--- src/rtl/adler32_stream.sv ---
// Streaming Adler-32 engine. It consumes up to LANES bytes per beat for a message of known length
// and reports {B, A} with a one-cycle valid pulse when the message is complete.
module adler32_stream #(
    parameter int LANES  = 4,
    parameter int SIZE_W = 32
) (
    input  logic               clk,
    input  logic               rst_n,
    input  logic               size_valid,
    input  logic [SIZE_W-1:0]  size,
    input  logic               seed_en,
    input  logic [31:0]        seed,
    input  logic               data_valid,
    input  logic [8*LANES-1:0] data,
    output logic               busy,
    output logic               checksum_valid,
    output logic [31:0]        checksum
);

    localparam logic [16:0]       MOD     = 17'd65521;
    localparam logic [SIZE_W-1:0] LANES_W = SIZE_W'(LANES);

    typedef enum logic [1:0] {IDLE, RUN, DONE} state_t;

    state_t            r_state;
    state_t            w_next;
    logic [15:0]       r_a;
    logic [15:0]       r_b;
    logic [SIZE_W-1:0] r_rem;
    logic              r_valid;

    logic              w_load;
    logic              w_beat;
    logic              w_fire;
    logic [16:0]       w_a_sum;
    logic [16:0]       w_b_sum;
    logic [SIZE_W-1:0] w_take;

    // NOTE: state registers use non-blocking assignments so every flop samples pre-edge values.
    always_ff @(posedge clk or negedge rst_n) begin
        if (!rst_n) begin
            r_state <= IDLE;
        end else begin
            r_state <= w_next;
        end
    end

    // NOTE: every signal gets a default before the case so no path can infer a latch.
    always_comb begin
        w_next = r_state;
        w_load = 1'b0;
        w_beat = 1'b0;
        w_fire = 1'b0;
        case (r_state)
            IDLE, DONE: begin
                if (size_valid) begin
                    w_load = 1'b1;
                    if (size == '0) begin
                        w_next = DONE;
                        w_fire = 1'b1;
                    end else begin
                        w_next = RUN;
                    end
                end
            end
            RUN: begin
                if (data_valid) begin
                    w_beat = 1'b1;
                    if (r_rem <= LANES_W) begin
                        w_next = DONE;
                        w_fire = 1'b1;
                    end
                end
            end
            default: w_next = IDLE;
        endcase
    end

    // Seed halves may arrive unreduced, so they are folded once before the byte chain.
    // Each byte step keeps both sums below 2*MOD, which makes one conditional subtract enough.
    always_comb begin
        w_a_sum = {1'b0, r_a};
        w_b_sum = {1'b0, r_b};
        if (w_a_sum >= MOD) w_a_sum = w_a_sum - MOD;
        if (w_b_sum >= MOD) w_b_sum = w_b_sum - MOD;
        for (int k = 0; k < LANES; k++) begin
            if (r_rem > SIZE_W'(k)) begin
                w_a_sum = w_a_sum + {9'd0, data[8*k +: 8]};
                if (w_a_sum >= MOD) w_a_sum = w_a_sum - MOD;
                w_b_sum = w_b_sum + w_a_sum;
                if (w_b_sum >= MOD) w_b_sum = w_b_sum - MOD;
            end
        end
    end

    assign w_take = (r_rem < LANES_W) ? r_rem : LANES_W;

    always_ff @(posedge clk or negedge rst_n) begin
        if (!rst_n) begin
            r_a     <= 16'h0001;
            r_b     <= 16'h0000;
            r_rem   <= '0;
            r_valid <= 1'b0;
        end else begin
            r_valid <= w_fire;
            if (w_load) begin
                r_a   <= seed_en ? seed[15:0]  : 16'h0001;
                r_b   <= seed_en ? seed[31:16] : 16'h0000;
                r_rem <= size;
            end else if (w_beat) begin
                r_a   <= w_a_sum[15:0];
                r_b   <= w_b_sum[15:0];
                r_rem <= r_rem - w_take;
            end
        end
    end

    assign busy           = (r_state == RUN);
    assign checksum_valid = r_valid;
    assign checksum       = {r_b, r_a};

endmodule
--- config.mk ---
export PLATFORM = ihp-sg13g2
export DESIGN_NAME = adler32_stream
export DESIGN_NICKNAME = d
export VERILOG_FILES = /design/src/rtl/adler32_stream.sv
export SDC_FILE = /design/constraint.sdc
export NUM_CORES = 1
export LEC_CHECK = 0
export BUFFER_PORTS_ARGS = -buffer_cell sg13g2_buf_1
export CAP_MARGIN = 0
export CORE_MARGIN = 20
export CORE_UTILIZATION = 44
export DETAILED_ROUTE_END_ITERATION = 8
export PLACE_DENSITY = 0.72
export SETUP_SLACK_MARGIN = 0.15
export SYNTH_ARGS = -nofsm -noshare
export SYNTH_HDL_FRONTEND = slang
export SYNTH_SLANG_ARGS = --single-unit
--- constraint.sdc ---
create_clock -name clk -period 9.3 [get_ports clk]
set_input_delay 0.465 -clock clk [delete_from_list [all_inputs] [get_ports clk]]
set_output_delay 0.465 -clock clk [all_outputs]
set_load 0.005 [all_outputs]
## Word level (Yosys, flattened, before mapping)

Cells that the tools add are included.

- Bits in registers: 67
- Logic and storage cells: 95

- Equal/unequal tests: 5
- Order comparisons: 16
- Mux-type cells: 45
- Add/sub/neg operators: 19
- Reduce and logical (&&, ||, !) cells: 5

Operators by type and width:

| cell | count |
|---|---|
| 17-bit 2-to-1 mux | 19 |
| 16-bit 2-to-1 mux | 9 |
| 17-bit by 16-bit >= comparator with 1-bit output, second input constant | 8 |
| 17-bit by 16-bit subtractor with 17-bit output, second input constant | 7 |
| 32-bit 2-to-1 mux | 3 |
| 17-bit adder | 4 |
| 17-bit by 8-bit adder with 17-bit output | 4 |
| 32-bit by 1-bit greater-than comparator with 1-bit output, second input constant | 2 |
| 32-bit by 2-bit greater-than comparator with 1-bit output, second input constant | 2 |
| 16-bit by 16-bit subtractor with 17-bit output, second input constant | 2 |
| 16-bit >= comparator, second input constant | 2 |
| 32-bit by 3-bit less-or-equal comparator with 1-bit output, second input constant | 1 |
| 32-bit zero test | 1 |
| 32-bit by 3-bit < comparator with 1-bit output, second input constant | 1 |
| 32-bit subtractor | 1 |
| 16-bit subtractor, second input constant | 1 |
| 1-bit 2-to-1 mux | 8 |
| 2-bit 2-to-1 mux | 4 |
| 2-bit inequality test, second input constant | 2 |
| 2-bit case mux with 2 select lines | 1 |
| 3-bit AND reduction | 1 |
| 2-bit by 1-bit == test with 1-bit output, second input constant | 1 |
| 2-bit == test, second input constant | 1 |
| 2-bit zero test | 1 |
| 4 further kinds | 4 |

## Depth between registers and ports, before layout

Gate-level depths: netlist (run 1).

- Depth after elaboration: 27
- Gate-level depth with buffers: 90

## Least setup slack after synthesis (run 1)

OpenSTA, ideal clock, no wires.

- Kind: reg-to-reg
- Start point: register r_a[10]
- End point: register r_b[7]
- Setup slack: -0.705 ns
- Arrival: 9.876 ns
- Setup time: 0.129 ns
- Buffers on the path: 24
- Cell stages (with the launch flop): 84
- Clock period less this slack: 10.005 ns
- Required time: 9.171 ns
- Cell sequence: dfrbpq_1 > buf_16 > nand4_1 > buf_4 > or4_1 > buf_4 > o21ai_1 > nand4_1 > buf_4 > a221oi_1 > buf_4 > mux2_1 > buf_8 > a22oi_1 > and3_1 > buf_8 > nand4_1 > buf_4 > [48 not listed] > a221oi_1 > nor2_2 > o21ai_1 > a21oi_1 > xnor2_1 > nand4_1 > o21ai_1 > a21o_1 > a22oi_1 > buf_4 > nor4_2 > and2_1 > buf_8 > mux2_1 > o21ai_1 > xnor2_1 > a221oi_1 > a21oi_1

- Cells in the longest elaborated chain, start to end: 27
- Elaborated cells between the ends (all ways): 48
- Those cells by class: 17 x add/sub; 9 x order compare; 22 x mux

Ends and longest elaborated chain:

| element | RTL line | source |
|---|---|---|
| start, declared | 27 | `logic [15:0] r_a;` |
| start signal, assigned | 107 | `r_a <= seed_en ? seed[15:0] : 16'h0001;` |
| start signal, assigned | 111 | `r_a <= w_a_sum[15:0];` |
| 16-bit by 16-bit subtractor with 17-bit output or 16-bit >= comparator (tied branches) | 84 | `if (w_a_sum >= MOD) w_a_sum = w_a_sum - MOD;` |
| 17-bit 2-to-1 mux (*) | 84 |  |
| 17-bit by 8-bit adder with 17-bit output | 88 | `w_a_sum = w_a_sum + {9'd0, data[8*k +: 8]};` |
| 17-bit by 16-bit subtractor with 17-bit output or 17-bit by 16-bit >= comparator with 1-bit output (tied branches) | 89 | `if (w_a_sum >= MOD) w_a_sum = w_a_sum - MOD;` |
| 17-bit 2-to-1 mux | 89 |  |
| 17-bit 2-to-1 mux (2 in series) | 87 | `if (r_rem > SIZE_W'(k)) begin` |
| 17-bit by 8-bit adder with 17-bit output | 88 |  |
| 17-bit by 16-bit subtractor with 17-bit output or 17-bit by 16-bit >= comparator with 1-bit output (tied branches) | 89 |  |
| [10 not listed] | n/a |  |
| 17-bit 2-to-1 mux | 89 |  |
| 17-bit 2-to-1 mux | 87 |  |
| 17-bit adder | 90 | `w_b_sum = w_b_sum + w_a_sum;` |
| 17-bit by 16-bit >= comparator with 1-bit output or 16-bit subtractor (tied branches) | 91 | `if (w_b_sum >= MOD) w_b_sum = w_b_sum - MOD;` |
| 16-bit 2-to-1 mux | 91 |  |
| 16-bit 2-to-1 mux (*) | 87 |  |
| 16-bit 2-to-1 mux (*) | 110 | `end else if (w_beat) begin` |
| 16-bit 2-to-1 mux (*) | 106 | `if (w_load) begin` |
| end signal, assigned | 108 | `r_b <= seed_en ? seed[31:16] : 16'h0000;` |
| end signal, assigned | 112 | `r_b <= w_b_sum[15:0];` |
| end, declared | 28 | `logic [15:0] r_b;` |

Mark *: on every way between the ends. The rest lies on a longest branch, timed or not. The select of a mux whose other input is x is not followed.
A chain may end at the register's enable or synchronous reset.

## Worst setup path after layout (run 1)

- Start point: register r_a[9]
- End point: register r_b[13]

- Cells in the longest elaborated chain, start to end: 27
- Elaborated cells between the ends (all ways): 48
- Those cells by class: 17 x add/sub; 9 x order compare; 22 x mux

Ends and longest elaborated chain:

| element | RTL line |
|---|---|
| 16-bit by 16-bit subtractor with 17-bit output or 16-bit >= comparator (tied branches) | 84 |
| 17-bit 2-to-1 mux (*) | 84 |
| 17-bit by 8-bit adder with 17-bit output | 88 |
| 17-bit by 16-bit subtractor with 17-bit output or 17-bit by 16-bit >= comparator with 1-bit output (tied branches) | 89 |
| 17-bit 2-to-1 mux | 89 |
| 17-bit 2-to-1 mux (2 in series) | 87 |
| 17-bit by 8-bit adder with 17-bit output | 88 |
| 17-bit by 16-bit subtractor with 17-bit output or 17-bit by 16-bit >= comparator with 1-bit output (tied branches) | 89 |
| [10 not listed] | n/a |
| 17-bit 2-to-1 mux | 89 |
| 17-bit 2-to-1 mux | 87 |
| 17-bit adder | 90 |
| 16-bit subtractor or 17-bit by 16-bit >= comparator with 1-bit output (tied branches) | 91 |
| 16-bit 2-to-1 mux | 91 |
| 16-bit 2-to-1 mux (*) | 87 |
| 16-bit 2-to-1 mux (*) | 110 |
| 16-bit 2-to-1 mux (*) | 106 |

Marked as above.

==> results_dict.tcl, run 1 <==
set metrics [dict create \
    cp_max_fo 6 \
    yosys.area.top_type_share 0.0881 \
    grt_max_degree 17 \
    syn_inst 3386 \
    dr.pass1.iters 5 \
    max_freq_mhz 92.3 \
    ios 135 \
    finalClockSkew_ns 0.0126 \
    drc_errors 0 \
    fp.dieH_um 331 \
    fp.dieArea_um2 110000 \
    postCtsHoldBufs 0 \
    cpMostUsedCell "a221oi_1" \
    synth_most_common_cell "nor2_1" \
    antenna_found_initial 0 \
    tightestPinTransition_ns 0.437 \
    fp-row-count 76 \
    synth_area_leaders "dfrbpq_1 8.8%, xnor2_1 7.1%, o21ai_1 7.0%" \
    cts_tree "built" \
    avgSynthCellArea_um2 11.0 \
    nNetsFinal 4731 \
    synth-seq-cells 67 \
    area_delta_synth_final_pct 24.2 \
    root_buffer "buf_16" \
    yosys.area.top_type "dfrbpq_1" \
    endpoint_kind "register" \
    arrival_ns 10.91 \
    vias 29700 \
    port_buffers 134 \
    cts_buffers 17 \
    grt_pass1_wl_um 175000 \
    antenna_cells 0 \
    syn_area_um2 37300 \
    post-route-period-util 1.16 \
    nFillCells 4894 \
    setup_violations 16 \
    slew_viol_final 0 \
    die_width_um 331 \
    initial_core_util 0.447 \
    synth_ff_type "dfrbpq_1" \
    rsz0062_at_grt "yes" \
    wire_per_inst_um 25.4 \
    dp_hpwl_um 97800 \
    clkLatencyLatePin_ns 0.22 \
    crit_slowest_cell "a221oi_1" \
    grt_usage 0.133 \
    vias_per_cell 6.40 \
    drt_iter0_markers 2767 \
    drv_fanout 1 \
    hold_class "register to register" \
    critPathLaunchType "register" \
    synth_commonest_cells "317 x nor2_1, 301 x nand2_1, 286 x o21ai_1" \
    final_layout_size_suffix_gt1_frac 0.0769 \
    period_needed_ns 10.83 \
    synth.distinct_cells 46 \
    grt_overflow_total 0 \
    numClockSinks 67 \
    yosysSeqAreaShare 0.0881 \
    syn_nets 3487 \
    ys_warn_count 1 \
    clk_pin_slew_ns 0.02 \
    design_area_um2 46300 \
    tap_cells 0 \
    cp.required_ns 9.38 \
    failed_checks "fanout limit, setup timing" \
    htreeDepth 4 \
    drt_wl_total_um 118000 \
    clockBufferDepth 2 \
    cp_slowest_stage_delay_ns 0.26 \
    fin_ws_ns -1.53 \
    core_area_um2 83400 \
    ant_nets 0 \
    first_global_vias 26800 \
    drv_cap 0 \
    status "complete, but fails checks" \
    crit_type "register to register" \
    r2r_setup_slack_ns -1.53 \
    hold_viol_final 0 \
    dpl_cell_area_um2 43800 \
    hold_ws_ns 0.311 \
    relSlewSlack 0.826 \
    place_congestion 0.576 \
]
worst max-delay path: cells and delay by family, from the launching register on:
kind            cells  cell delay (ns)
xor+xnor            6             0.79
flops               1             0.18
buf+inv            19             2.05
simple gates       29             4.35
compound gates     18             2.75
mux                 3             0.56
layout make-up:
| type | count | area [um^2] | share of cell area |
|---|---|---|---|
| clock buffers | 17 | 771 | 0.0167 |
| flip-flops and latches | 67 | 3290 | 0.0711 |
| clock inverters | 13 | 70.8 | 0.00153 |
| inverters | 119 | 668 | 0.0144 |
| repair buffers | 1716 | 13300 | 0.288 |
| multi-input cells | 2709 | 28200 | 0.609 |
per-layer routing:
layer / wire length [um] / part of all wire / track usage
Metal5: 804 / 0.0068 / 0.00202
Metal4: 14800 / 0.13 / 0.0185
Metal3: 49600 / 0.42 / 0.204
Metal2: 52800 / 0.45 / 0.321
stage by stage:
| step | setup slack (ns) | setup TNS (ns) | util | cells |
|---|---|---|---|---|
| after floorplan | -0.509 | -3.51 | - | 3386 |
| after global placement | -0.610 | -7.20 | 0.525 | 4461 |
| after detailed placement | -0.886 | -11.69 | 0.525 | 4461 |
| after CTS | -0.628 | -8.32 | 0.545 | 4575 |
| after global routing | -2.02 | -29.64 | 0.555 | 4641 |
| final | -1.53 | -21.64 | 0.555 | 4641 |
placed cells by master, fill, tap and decap left out, types with 44 or more instances in the layout:
master and n:
buf_1 1527, nor2_1 305, nand2_1 292, o21ai_1 286, a21oi_1 249, xnor2_1 182
nand3_1 149, buf_2 142, inv_1 127, and2_1 124, nor3_1 118, a221oi_1 109
a21o_1 82, mux2_1 75, nand4_1 70, nand2b_1 67, a22oi_1 66, nor2b_1 65
xor2_1 65, dfrbpq_1 62, or2_1 51, nor4_1 45, and3_1 44
cell families after synthesis:
| group | share of synthesized area |
|---|---|
| and+or+nand+nor | 0.381 |
| AOI/OAI and AO/OA | 0.232 |
| buffers and inverters | 0.164 |
| xor gates and xnor gates | 0.0962 |
| muxes | 0.0386 |
| DFF | 0.0881 |
state kept, by name, indices dropped and copies added, names as in the netlist:
register        cells
r_state             2
r_b                16
checksum_valid      1
r_rem              32
r_a                16
final timing paths:
path / from / endpoint / cells past startpoint
hold reg to reg: r_rem[31] / r_rem[31] / 2
max in group asynchronous: rst_n / r_b[10] / 5
setup / recovery: r_a[9] / r_b[13] / 75
setup reg to reg: r_a[9] / r_b[13] / 75
min in group asynchronous: rst_n / r_rem[15] / 1
hold / removal: r_rem[31] / r_rem[31] / 2
timing repair:
item	in CTS	in global routing
setup buffers	84	66
gates resized for setup	47	64
endpoints found under the hold margin	0	0
pin swaps	65	115
setup endpoints to repair	16	16
cloned	0	0
Power of run 1 is not shown: default switching activity piles up to over one toggle a cycle in this logic, so the estimate is an artifact.
==> run 2, diff against run 1 <==
--- a/config.mk
+++ b/config.mk
@@ -5,12 +5,12 @@
 export SDC_FILE = /design/constraint.sdc
 export NUM_CORES = 1
 export LEC_CHECK = 0
-export BUFFER_PORTS_ARGS = -buffer_cell sg13g2_buf_1
 export CAP_MARGIN = 0
 export CORE_MARGIN = 20
 export CORE_UTILIZATION = 44
 export DETAILED_ROUTE_END_ITERATION = 8
-export PLACE_DENSITY = 0.72
+export DONT_BUFFER_PORTS = 1
+export PLACE_DENSITY = 0.7
 export SETUP_SLACK_MARGIN = 0.15
 export SYNTH_ARGS = -nofsm -noshare
 export SYNTH_HDL_FRONTEND = slang
==> run 2 against run 1 <==
Compared with the run above:
- hold slack got worse by 0.0044 ns
- critical endpoint is now r_b[10]
- clock skew fell by 0.0048 ns
- non-clock buffer count fell by 175
- the run still ends with fanout limit, setup timing unresolved
- global-route usage rose by 0.051 points
- flip-flop and latch count did not move
- fmax rose by 1.3%
- core utilization fell by 1.6 points
- cell count fell by 3.8%
- die area did not move
- highest routed layer unchanged
- worst setup slack improved by 0.14 ns
- register-to-register slack improved by 0.14 ns
- first-iteration DRC count fell by 14%
==> results_dict.tcl, run 2 (same netlist as run 1, synthesis figures left out) <==
set metrics [dict create \
    regMostFlops "r_rem" \
    failed_checks "fanout limit, setup timing" \
    crit_slowest_cell "a221oi_1" \
    vias 28900 \
    dp_cells 4278 \
    clk_pin_slew_ns 0.02 \
    dp_hpwl_um 96200 \
    max_freq_mhz 93.5 \
    metal2Wirelength_um 52000 \
    htreeDepth 4 \
    final_layout_size_suffix_gt1_frac 0.0786 \
    slew_viol_final 0 \
    grt_use_metal2 0.325 \
    wl_metal3_um 49100 \
    crit_type "register to register" \
    die_width_um 331 \
    fin_ws_ns -1.39 \
    grt_usage 0.134 \
    status "complete, but fails checks" \
    place_congestion 0.561 \
    metal4_usage 0.0165 \
    final_cell_mix "1355 x buf_1, 303 x nor2_1, 293 x nand2_1" \
    initial_core_util 0.447 \
    relSlewSlack 0.790 \
    largest_register_ffs 32 \
    seq_area_um2 3290 \
    ant_nets 0 \
    dr.pass1.iters 5 \
    fp.dieH_um 331 \
    cpMostUsedCell "a221oi_1" \
    numClockSinks 67 \
    cp-startpoint "r_a[9]" \
    endpoint_kind "register" \
    clkLatencyLatePin_ns 0.22 \
    cp_max_fo 7 \
    nNetsFinal 4556 \
    top_usage_layer "Metal2" \
    drt_wl_total_um 116000 \
    drt_iter0_markers 2385 \
    finalClockSkew_ns 0.00784 \
    critPathLaunchType "register" \
    port_buffers 0 \
    wire_per_inst_um 26.0 \
    hold_viol_final 0 \
    antenna_cells 0 \
    vias_per_cell 6.48 \
    tap_cells 0 \
    post-route-period-util 1.15 \
    top_regs "r_rem: 32 flops, r_a: 16 flops, r_b: 16 flops" \
    core_area_um2 83400 \
    cts_buffers 17 \
    grt_overflow_total 0 \
    fin_cells 4466 \
    metal3_usage 0.206 \
    hold_start "r_rem[31]" \
    fp-row-count 76 \
    drv_fanout 1 \
    rsz0062_at_grt "yes" \
    ios 135 \
    layout_commonest_cell "buf_1" \
    r2r_start "r_a[9]" \
    tightestPinTransition_ns 0.527 \
    clockBufferDepth 2 \
    multiInputGateArea_um2 28200 \
    cp_slowest_stage_delay_ns 0.28 \
    arrival_ns 10.77 \
    root_buffer "buf_16" \
    antenna_found_initial 0 \
    fp.dieArea_um2 110000 \
    setup_violations 16 \
    first_global_vias 26400 \
    period_needed_ns 10.69 \
    cp.required_ns 9.38 \
    drv_cap 0 \
    route.metal4.wl_um 14400 \
    area_delta_synth_final_pct 20.7 \
    cts_tree "built" \
    grt_pass1_wl_um 175000 \
    hold_ws_ns 0.306 \
    hold_class "register to register" \
    grt_max_degree 68 \
    drc_errors 0 \
    nFillCells 5034 \
]
-- run 2: cell types whose count changed in the layout (fill, tap and decap cells not counted), sizes merged --
cell,before,now
buf,1733,1558
-- run 2: cell type report --
| type | instances | area share |
|---|---|---|
| Multi-Input combinational cell | 2709 | 0.627 |
| Timing Repair Buffer | 1541 | 0.266 |
| Sequential cell | 67 | 0.0731 |
| Clock buffer | 17 | 0.0171 |
| Inverter | 119 | 0.0148 |
| Clock inverter | 13 | 0.00157 |
-- run 2: worst paths after layout --
kind | end | slack [ns] | depth (start not counted)
setup / recovery | r_b[10] | -1.39 | 77
hold / removal | r_rem[31] | 0.31 | 2
setup reg to reg | r_b[10] | -1.39 | 77
hold reg to reg | r_rem[31] | 0.31 | 2
max in group asynchronous | r_b[13] | 8.87 | 0
min in group asynchronous | checksum_valid | 0.36 | 0
-- run 2: through the flow --
step	TNS, ns	util	cell area [um^2]	worst slack (ns)
final	-20.80	0.539	45000	-1.39
after global routing	-33.42	0.539	45000	-2.18
after floorplan	-3.51	-	37300	-0.509
after global placement	-7.68	0.509	42500	-0.593
after detailed placement	-12.43	0.509	42500	-0.894
after CTS	-9.35	0.533	44500	-0.662
-- run 2: layer usage --
layer,vias up,share of wire
Metal1,13800,-
Metal2,13100,0.45
Metal3,1977,0.42
Metal4,47,0.12
Metal5,-,0.0046
-- run 2: repair_timing --
item	in CTS	in global routing
pin swaps	94	81
endpoints found under the setup margin	16	18
setup buffers	114	44
resized for setup	65	37
hold buffers	0	0
-- run 2: critical path: cells and delay by family (launching register included) --
family,cells,cell delay [ns]
flops,1,0.18
simple gates,21,2.80
buf+inv,20,2.29
xor+xnor,5,0.66
mux,3,0.49
compound gates,28,4.12
Power of run 2 is left out for the same reason.
==> run 3, diff against run 2 <==
--- a/config.mk
+++ b/config.mk
@@ -10,6 +10,7 @@
 export CORE_UTILIZATION = 44
 export DETAILED_ROUTE_END_ITERATION = 8
 export DONT_BUFFER_PORTS = 1
+export GPL_ROUTABILITY_DRIVEN = 0
 export PLACE_DENSITY = 0.7
 export SETUP_SLACK_MARGIN = 0.15
 export SYNTH_ARGS = -nofsm -noshare
==> constraint.sdc (replaced) <==
create_clock -name clk -period 9.3 [get_ports clk]
set_input_delay 1.395 -clock clk [delete_from_list [all_inputs] [get_ports clk]]
set_output_delay 1.395 -clock clk [all_outputs]
set_load 0.005 [all_outputs]
==> run 3 against run 2 <==
Compared with the run above:
- the run still ends with fanout limit, setup timing unresolved
- via count down 0.30%
- die area is the same
- clock skew is 0.0030 ns lower
- sequential share of layout area is 0.054 points lower
- clock-buffer cell count unchanged
- highest routed layer unchanged
==> results_dict.tcl, run 3 (same netlist as run 1, synthesis figures left out) <==
set metrics [dict create \
    status "complete, but fails checks" \
    failed_checks "fanout limit, setup timing" \
    setup_violations 16 \
    htreeDepth 4 \
    wire_per_inst_um 25.8 \
    arrival_ns 11.03 \
    reg2reg_depth 86 \
    ios 135 \
    final_cell_mix "1351 x buf_1, 300 x nor2_1, 291 x nand2_1" \
    grt_overflow_total 0 \
    cp_max_fo 15 \
    cts_tree "built" \
    postCtsHoldBufs 0 \
    tns_ns -24.51 \
    slew_viol_final 0 \
    initial_core_util 0.447 \
    clockBufferDepth 2 \
    regMostFlops "r_rem" \
    port_buffers 0 \
    crit_buf_inv 31 \
    drv_cap 0 \
    fp.dieArea_um2 110000 \
    hold_path_end "r_state[1]" \
    grt_pass1_wl_um 173000 \
    vias 28800 \
    holdPathStages 1 \
    multiInputGateArea_um2 28300 \
    core_area_um2 83400 \
    first_global_vias 26000 \
    hold_viol_final 0 \
    drc_errors 0 \
    crit_type "primary input to register" \
    crit_family "compound AO/OA/AOI/OAI gates" \
    antenna_found_initial 0 \
    hold_start "r_state[0]" \
    rsz0062_at_grt "yes" \
    dr.pass1.iters 5 \
    drv_fanout 1 \
    final_layout_size_suffix_gt1_frac 0.0860 \
    critPathLaunchType "primary input" \
    period_needed_ns 10.95 \
    max_freq_mhz 91.3 \
    drt_wl_total_um 116000 \
    fp-row-count 76 \
    nNetsFinal 4567 \
    area_delta_synth_final_pct 21.4 \
    post-route-period-util 1.18 \
    ant_nets 0 \
    dp_hpwl_um 96400 \
    fp.dieH_um 331 \
    vias_per_cell 6.44 \
    fin_ws_ns -1.65 \
    layout_commonest_cell "buf_1" \
    grt_usage 0.132 \
    clk_pin_slew_ns 0.02 \
    tightestPinTransition_ns 0.553 \
    seq_area_um2 3280 \
    cp_slowest_stage_delay_ns 0.24 \
    crit_cells 83 \
    cts_buffers 17 \
    r2r_start "r_a[10]" \
    finalClockSkew_ns 0.00487 \
    crit_slowest_cell "or3_1" \
    numClockSinks 67 \
    antenna_cells 0 \
    drt_iter0_markers 2517 \
    cpMostUsedCell "buf_1" \
    cp.required_ns 9.38 \
    hold_class "register to register" \
    top_regs "r_rem: 32 flops, r_a: 16 flops, r_b: 16 flops" \
    r2r-end "r_b[3]" \
    nFillCells 5031 \
    root_buffer "buf_16" \
    relSlewSlack 0.779 \
    clkLatencyLatePin_ns 0.21 \
    tap_cells 0 \
    r2r_setup_slack_ns -1.13 \
    grt_max_degree 68 \
    endpoint_kind "register" \
    die_width_um 331 \
    largest_register_ffs 32 \
]
-- run 3: changes by cell type in the layout (fill, tap and decap cells not counted), moves of 4 or more --
cell and change:
buf_2 +10, a21oi_2 +9, a21oi_1 -9, buf_8 +5
buf_1 -4
-- run 3: cell type report --
cell class,instances,area share
Sequential cell,67,0.0725
Timing Repair Buffer,1552,0.269
Clock inverter,13,0.00156
Inverter,119,0.0148
Multi-Input combinational cell,2709,0.625
Clock buffer,17,0.0170
-- run 3: metal layers --
layer	wire, um	GRT usage	vias to the layer above	share of wire
Metal1	-	-	13900	-
Metal4	13900	0.0153	30	0.12
Metal2	51500	0.319	13000	0.45
Metal5	263	0	-	0.0023
Metal3	50000	0.208	1926	0.43
-- run 3: worst max-delay path by stage --
stage                        from       to
after floorplan           data[0]   r_b[7]
after global placement    data[0]  r_b[13]
after detailed placement  data[3]   r_b[7]
after CTS                 data[0]   r_b[7]
after global routing      data[0]   r_b[3]
final                     data[0]   r_b[3]
-- run 3: what timing repair did --
item | in CTS | in global routing
pin swaps | 118 | 136
setup endpoints to repair | 16 | 20
cloned | 0 | 0
gates resized for setup | 48 | 85
setup buffers | 99 | 70
-- run 3: worst reg2reg max path: cells and delay by family (launching register included) --
family	cells	stage delay (ns)
multiplexers	2	0.34
AO/OA/AOI/OAI	22	2.99
AND/OR/NAND/NOR	24	3.14
flip-flops	1	0.19
XOR/XNOR	5	0.66
buffers and inverters	33	2.94
-- run 3: per-stage QoR --
step	setup slack, ns	instances	util	hold WS (ns)	cell area [um^2]
after global placement	-1.29	4278	0.509	0.292	42500
after floorplan	-1.24	3386	-	0.277	37400
after CTS	-1.10	4407	0.531	0.303	44300
final	-1.65	4477	0.542	0.307	45300
after detailed placement	-1.51	4278	0.509	0.296	42500
after global routing	-2.25	4477	0.542	0.319	45300
Power of run 3 is left out for the same reason.
